<file path="src/rtl/p2s_rr_scheduler_if.sv">
// Request/serial-output bundle for p2s_rr_scheduler.
// slave  : scheduler side (takes requests, drives the serial frame)
// master : producer/link side (drives requests, observes the frame)
interface p2s_rr_scheduler_if #(
    parameter int N_CH = 4,
    parameter int DW   = 8,
    parameter int CHW  = 2
) ();
    logic [N_CH-1:0]    req_valid;
    logic [N_CH*DW-1:0] req_data;
    logic [N_CH-1:0]    req_ready;
    logic               dout_serial;
    logic               dout_valid;
    logic               dout_last;
    logic [CHW-1:0]     dout_chan;
    logic               busy;

    modport slave (
        input  req_valid, req_data,
        output req_ready, dout_serial, dout_valid, dout_last, dout_chan, busy
    );

    modport master (
        output req_valid, req_data,
        input  req_ready, dout_serial, dout_valid, dout_last, dout_chan, busy
    );
endinterface

</file>
<file path="src/rtl/p2s_rr_scheduler.sv">
// Round-robin scheduler sharing one parallel-to-serial shifter between
// N_CH requesters. One frame per grant, MSB first, tagged with channel
// and a last-bit marker.
// Optional macro P2S_PARITY_EN appends an even-parity bit to each frame.
module p2s_rr_scheduler #(
    parameter int N_CH = 4,
    parameter int DW   = 8,
    parameter int CHW  = 2
) (
    input  logic                  clk,
    input  logic                  rst,
    p2s_rr_scheduler_if.slave     bus
);

`ifdef P2S_PARITY_EN
    localparam int FRAME = DW + 1;
`else
    localparam int FRAME = DW;
`endif
    localparam int CNTW = $clog2(DW + 1);

    localparam logic [CNTW-1:0] LAST_CNT     = CNTW'(FRAME - 1);
    localparam logic [CNTW-1:0] PRE_LAST_CNT = CNTW'(FRAME - 2);
    localparam logic [CHW-1:0]  LAST_CH      = CHW'(N_CH - 1);
`ifdef P2S_PARITY_EN
    localparam logic [CNTW-1:0] LAST_DATA_CNT = CNTW'(DW - 1);
`endif

    typedef enum logic {IDLE = 1'b0, SHIFT = 1'b1} state_t;

    state_t          r_state;
    state_t          w_state_next;
    logic [CNTW-1:0] r_cnt;
    logic [CHW-1:0]  r_ptr;
    logic [DW-1:0]   r_shift;
    logic            r_dout_serial;
    logic            r_dout_valid;
    logic            r_dout_last;
    logic [CHW-1:0]  r_dout_chan;
`ifdef P2S_PARITY_EN
    logic            r_parity;
`endif

    logic [DW-1:0]   w_word [N_CH];
    logic            w_last_bit;
    logic            w_window;
    logic            w_grant_any;
    logic [CHW-1:0]  w_grant_idx;
    logic            w_xfer;
    logic [N_CH-1:0] w_ready;

    // Unpack the flattened request words per channel
    generate
        for (genvar gi = 0; gi < N_CH; gi++) begin : g_word
            assign w_word[gi] = bus.req_data[gi*DW +: DW];
        end
    endgenerate

    // The final bit of a frame doubles as the accept slot for the next one
    assign w_last_bit = (r_state == SHIFT) && (r_cnt == LAST_CNT);
    assign w_window   = (r_state == IDLE) || w_last_bit;

    // Round-robin search: first valid channel at or after the pointer, with wrap.
    // Iterating from the farthest offset down lets the nearest one win.
    always_comb begin
        int cand;
        cand        = 0;
        w_grant_any = 1'b0;
        w_grant_idx = '0;
        for (int i = N_CH - 1; i >= 0; i--) begin
            cand = int'(r_ptr) + i;
            if (cand >= N_CH) begin
                cand = cand - N_CH;
            end
            if (bus.req_valid[CHW'(cand)]) begin
                w_grant_any = 1'b1;
                w_grant_idx = CHW'(cand);
            end
        end
    end

    // State register
    always_ff @(posedge clk) begin
        if (rst) begin
            r_state <= IDLE;
        end else begin
            r_state <= w_state_next;
        end
    end

    // Next-state logic: stay in SHIFT across back-to-back grants
    always_comb begin
        w_state_next = r_state;
        case (r_state)
            IDLE:    if (w_xfer) w_state_next = SHIFT;
            SHIFT:   if (w_last_bit && !w_xfer) w_state_next = IDLE;
            default: w_state_next = IDLE;
        endcase
    end

    // Output logic: a transfer happens whenever the window is open and someone asks
    always_comb begin
        w_xfer = w_window && w_grant_any;
    end

    // One-hot ready toward the granted channel only
    generate
        for (genvar gi = 0; gi < N_CH; gi++) begin : g_ready
            assign w_ready[gi] = w_xfer && (w_grant_idx == CHW'(gi));
        end
    endgenerate

    // Datapath: capture on handshake, then step one bit per cycle.
    // r_shift keeps the not-yet-sent bits MSB-aligned; the first bit goes
    // straight to the output register on the capture edge.
    always_ff @(posedge clk) begin
        if (rst) begin
            r_cnt         <= '0;
            r_ptr         <= '0;
            r_shift       <= '0;
            r_dout_serial <= 1'b0;
            r_dout_valid  <= 1'b0;
            r_dout_last   <= 1'b0;
            r_dout_chan   <= '0;
`ifdef P2S_PARITY_EN
            r_parity      <= 1'b0;
`endif
        end else if (w_xfer) begin
            r_shift       <= {w_word[w_grant_idx][DW-2:0], 1'b0};
            r_dout_serial <= w_word[w_grant_idx][DW-1];
            r_dout_valid  <= 1'b1;
            r_dout_last   <= 1'b0;
            r_dout_chan   <= w_grant_idx;
            r_ptr         <= (w_grant_idx == LAST_CH) ? '0 : w_grant_idx + 1'b1;
            r_cnt         <= '0;
`ifdef P2S_PARITY_EN
            r_parity      <= ^w_word[w_grant_idx];
`endif
        end else if (r_state == SHIFT) begin
            if (w_last_bit) begin
                r_dout_serial <= 1'b0;
                r_dout_valid  <= 1'b0;
                r_dout_last   <= 1'b0;
                r_cnt         <= '0;
            end else begin
                r_cnt       <= r_cnt + 1'b1;
                r_shift     <= {r_shift[DW-2:0], 1'b0};
                r_dout_last <= (r_cnt == PRE_LAST_CNT);
`ifdef P2S_PARITY_EN
                r_dout_serial <= (r_cnt == LAST_DATA_CNT) ? r_parity : r_shift[DW-1];
`else
                r_dout_serial <= r_shift[DW-1];
`endif
            end
        end
    end

    assign bus.req_ready   = w_ready;
    assign bus.dout_serial = r_dout_serial;
    assign bus.dout_valid  = r_dout_valid;
    assign bus.dout_last   = r_dout_last;
    assign bus.dout_chan   = r_dout_chan;
    assign bus.busy        = (r_state == SHIFT);

endmodule

</file>
<file path="src/flat_wrapper.sv">
// flat-port wrapper written by rule: the top's interface ports become plain ports
module p2s_rr_scheduler_flat 
#(
    parameter int N_CH = 4,
    parameter int DW   = 8,
    parameter int CHW  = 2
)
  (clk, rst, bus_req_valid, bus_req_data, bus_req_ready, bus_dout_serial, bus_dout_valid, bus_dout_last, bus_dout_chan, bus_busy);
  p2s_rr_scheduler_if #(.N_CH(N_CH), .DW(DW), .CHW(CHW)) bus_i ();
  input  logic clk;
  input  logic rst;
  input wire logic [$bits(bus_i.req_valid)-1:0] bus_req_valid;
  input wire logic [$bits(bus_i.req_data)-1:0] bus_req_data;
  output wire logic [$bits(bus_i.req_ready)-1:0] bus_req_ready;
  output wire logic [$bits(bus_i.dout_serial)-1:0] bus_dout_serial;
  output wire logic [$bits(bus_i.dout_valid)-1:0] bus_dout_valid;
  output wire logic [$bits(bus_i.dout_last)-1:0] bus_dout_last;
  output wire logic [$bits(bus_i.dout_chan)-1:0] bus_dout_chan;
  output wire logic [$bits(bus_i.busy)-1:0] bus_busy;
  assign bus_i.req_valid = bus_req_valid;
  assign bus_i.req_data = bus_req_data;
  assign bus_req_ready = bus_i.req_ready;
  assign bus_dout_serial = bus_i.dout_serial;
  assign bus_dout_valid = bus_i.dout_valid;
  assign bus_dout_last = bus_i.dout_last;
  assign bus_dout_chan = bus_i.dout_chan;
  assign bus_busy = bus_i.busy;
  p2s_rr_scheduler #(.N_CH(N_CH), .DW(DW), .CHW(CHW)) u_core (.clk(clk), .rst(rst), .bus(bus_i));
endmodule
</file>
<file path="config.mk">
export PLATFORM = ihp-sg13g2
export DESIGN_NAME = p2s_rr_scheduler_flat
export DESIGN_NICKNAME = d
export VERILOG_FILES = /design/src/rtl/p2s_rr_scheduler_if.sv /design/src/rtl/p2s_rr_scheduler.sv /design/src/flat_wrapper.sv
export SDC_FILE = /design/constraint.sdc
export NUM_CORES = 1
export LEC_CHECK = 0
export ABC_AREA = 1
export ABC_CLOCK_PERIOD_IN_PS = 3350
export BUFFER_PORTS_ARGS = -buffer_cell sg13g2_buf_2
export CAP_MARGIN = 20
export CORE_UTILIZATION = 28
export DETAILED_ROUTE_END_ITERATION = 8
export HOLD_SLACK_MARGIN = 0.06
export SLEW_MARGIN = 20
export SYNTH_ARGS = -nofsm -noshare
export SYNTH_HDL_FRONTEND = slang
export SYNTH_SLANG_ARGS = --single-unit
</file>
<file path="constraint.sdc">
create_clock -name clk -period 3.35 [get_ports clk]
set_input_delay 0.5025 -clock clk [delete_from_list [all_inputs] [get_ports clk]]
set_output_delay 0.5025 -clock clk [all_outputs]
set_load 0.03 [all_outputs]
</file>
==> key figures <==
Synth
  – Cells after synthesis: approximately 220
  – Register bit total from synthesis: 19
  – Post-synth top cells: nand2_1 (42), nor2_1 (40), inv_1 (27), dfrbpq_1 (19), o21ai_1 (18)
  – Complex-gate fraction of the synthesized area: between 10% and 20%
  – Sequential share of the synthesized area: between 30 and 40%
  – Post-synth top area share: between 30% and 40%
  – Ys flop type: dfrbpq_1
  – Simple-Gate Fraction of Synth Area: approximately two fifths
  – Cell variety after synth: 26
  – Syn avg cell area: ~12 um2
  – Most frequent cell after synthesis: nand2_1
  – Mapped Area: approximately 2600 um2
  – Yosys top cell by area: dfrbpq_1
  – Combinational family with the most area after synthesis: simple AND/OR/NAND/NOR gates
  – Leading post-synthesis cells by cell area: dfrbpq_1 (36%), nand2_1 (12%), nor2_1 (11%)
  – Mux cell area share after synthesis: 0%
  – Synth warn: 1
  – Xor-xnor portion of the synthesized cell area: 1.12%

Timing
  – RSZ-0062 raised after global routing: false
  – Slew Limit Fails: 0
  – Final Skew: 0.00441 ns
  – Minimum clock period: around 2.2 ns
  – Slew margin rel.: between 90% and 100%
  – Max-fanout violation count: 0
  – Final setup vio count: 0
  – Period Utilization, post-route: between 60% and 70%
  – Final worst slack: approximately 1.2 ns
  – Slew @ Worst Pin: 0.236 ns
  – Fin. Hold Viols: 0
  – Max frequency: around 460 MHz
  – Setup tns final: 0 ns

Worst setup path
  – Setup crit start kind: flip-flop
  – Setup CP Type: reg -> out
  – Crit path largest cell delay: ~0.24 ns
  – Crit-path max FO: 8
  – Crit-path slowest cell: buf_1
  – CP dominant cell by count: nor2_1
  – Data arrival, critical path: between 1.5 and 2 ns
  – Cell breakdown of the critical path: buf_1, nor2_2, nor2_1, nor2_1, inv_4, nor2_1, nor2_1, inv_1, buf_1, nor2_1, buf_2
  – Req. time, crit path: 2.85 ns
  – Crit end category: output pin

Cells and area
  – Final net count: ~330
  – Register area: between 900 and 1000 um2
  – Area Growth Syn to Fin: 22.7%
  – Final Core Density: 35.3%
  – Diodes inserted: 0
  – Multi-input logic area: 1400 um2
  – Post-route cell area: between 3000 and 4000 um2
  – Share of cells above drive strength 1: a little over a quarter
  – Fill cell total of the finished layout: 638

CTS
  – Post-CTS setup repair buffer count: 0
  – CTS tree: built
  – Max H-tree Level: 2
  – CTS Root Cell: buf_4
  – CTS sink count: 19
  – CTS clk-pin slew, worst paths: ~0.040 ns
  – Cts hold-fix bufs: 0
  – Worst-case clock buffer depth: 2
  – CTS Buf Count: 5
  – Worst-skew pair later-pin latency: ~0.19 ns
  – Post_cts resized: 0

Power
  – Peak VDD IR: a little under 0.003 V
  – Clock power frac: a little over a tenth
  – Leak: around 370 nW
  – Switching Share: between 30 and 40%
  – Pwr dens: roughly 300 nW/um2
  – Cell-internal power: 0.587 mW
  – Combinational fraction of design power: about 48%
  – Total Power: ~0.97 mW
  – Sw Pwr: between 0.3 and 0.4 mW
  – Flop pwr share: between 40 and 50%

GRT
  – Largest net degree at the start of global routing: 9
  – First-pass GRT wire length: 9240 um
  – Initial antenna violation count: 0
  – Global route total overflow: 0
  – Vias in the first global route: about 1.5k
  – GRT Total Usage: under 10%

Floorplanning
  – Initial Utilization: between 20 and 30%
  – Die Span Y: between 100 and 150 um
  – Io pins: 48
  – Tap cells: 0
  – Die width: roughly 130 um
  – Die Area: between 15000 and 20000 um2
  – Core box area: 9030 um2
  – Site Rows: 25

Drt
  – DR iter-0 viols: 44
  – Drt first pass iters: 4
  – Remaining DRCs: 0
  – Antenna-violating nets left: 0
  – Vias: 1426
  – Total wire length: 5610 um
  – Routed vias/inst: approximately 5
  – Mean routed wirelength per cell: 19.6 um

Place
  – Gp weighted congestion: roughly 0.59
  – Post-DP HPWL: between 4000 and 5000 um
  – Placed Instance Area: 3100 um2
  – Pre-CTS WS: about 1.3 ns
  – Port bufs: 47

Outcome
  – Status: completed

Run
  – Maxcap violations: 0

Worst hold path
  – HP Class: reg -> reg
## per-layer routing
metal	track usage, %	vias to the layer above	wire length [um]
Metal1	-	813	-
Metal2	11.1	600	2890
Metal3	8.18	13	2690
Metal4	0	0	40
Metal5	0	-	0
## cells in the final DEF (no fill, tap or decap), drive strengths merged
cell    Yosys  routed
xnor2       1       1
a22oi       5       5
dfrbpq     19      19
buf         2      56
or2         1       1
nand3       7       7
tiehi       1      19
nand2b      3       3
a21oi      12      12
inv        30      31
nor3        4       4
o21ai      18      18
nor2       48      48
xor2        1       1
nand2      53      53
nand4       1       1
nor2b       8       8
## final cells by class
type                       instances  share of cell area, %
timing repair buffer              51                   14.3
multi-input combinational        162                   43.9
sequential                        19                   29.2
inverter                          30                   5.76
clock buffer                       5                   2.28
tie                               19                   4.33
clock inverter                     1                  0.171
## per-stage QoR
stage	instances	hold slack [ns]
6_report	287	0.277
3_5_place_dp	281	0.270
4_1_cts	287	0.281
5_1_grt	287	0.297
3_3_place_gp	281	0.270
2_1_floorplan	233	0.257
## logic make-up (layout without fill, tap and decap cells)
family | after synthesis | in the layout
xor gates and xnor gates | 2 | 2
AOI/OAI and AO/OA | 35 | 35
buffers and inverters | 33 | 87
other | 1 | 19
DFF | 19 | 19
and+or+nand+nor | 125 | 125
## power by group through the flow
stage / Combinational, mW / Sequential [mW] / Clock [mW]
after floorplan: 0.352 / 0.404 / 0
after global placement: 0.467 / 0.398 / 0
after detailed placement: 0.472 / 0.398 / 0
after CTS: 0.474 / 0.395 / 0.110
after global routing: 0.537 / 0.399 / 0.121
final: 0.466 / 0.395 / 0.106
## critical path, delay by kind of cell (launching register included)
kind                   cells  cell delay, ns
buffers and inverters      5            0.73
AND/OR/NAND/NOR            6            0.58
flip-flops                 1            0.21
## final timing paths
kind | start | slack (ns) | end | depth (start not counted)
max | u_core.r_ptr[0] | 1.16 | bus_req_ready[0] | 11
min | u_core.r_cnt[3] | 0.28 | u_core.r_cnt[3] | 1
max reg2reg | u_core.r_ptr[0] | 1.62 | u_core.r_shift[5] | 13
min reg2reg | u_core.r_cnt[3] | 0.28 | u_core.r_cnt[3] | 1
## sequential cells by signal (all words and copies together) (netlist names)
| signal | flops |
|---|---|
| u_core.bus.dout_valid | 1 |
| u_core.bus.dout_serial | 1 |
| u_core.bus.busy | 1 |
| u_core.r_cnt | 4 |
| u_core.r_ptr | 2 |
| u_core.bus.dout_chan | 2 |
| u_core.bus.dout_last | 1 |
| u_core.r_shift | 7 |
(Power assumes the default switching activity.)
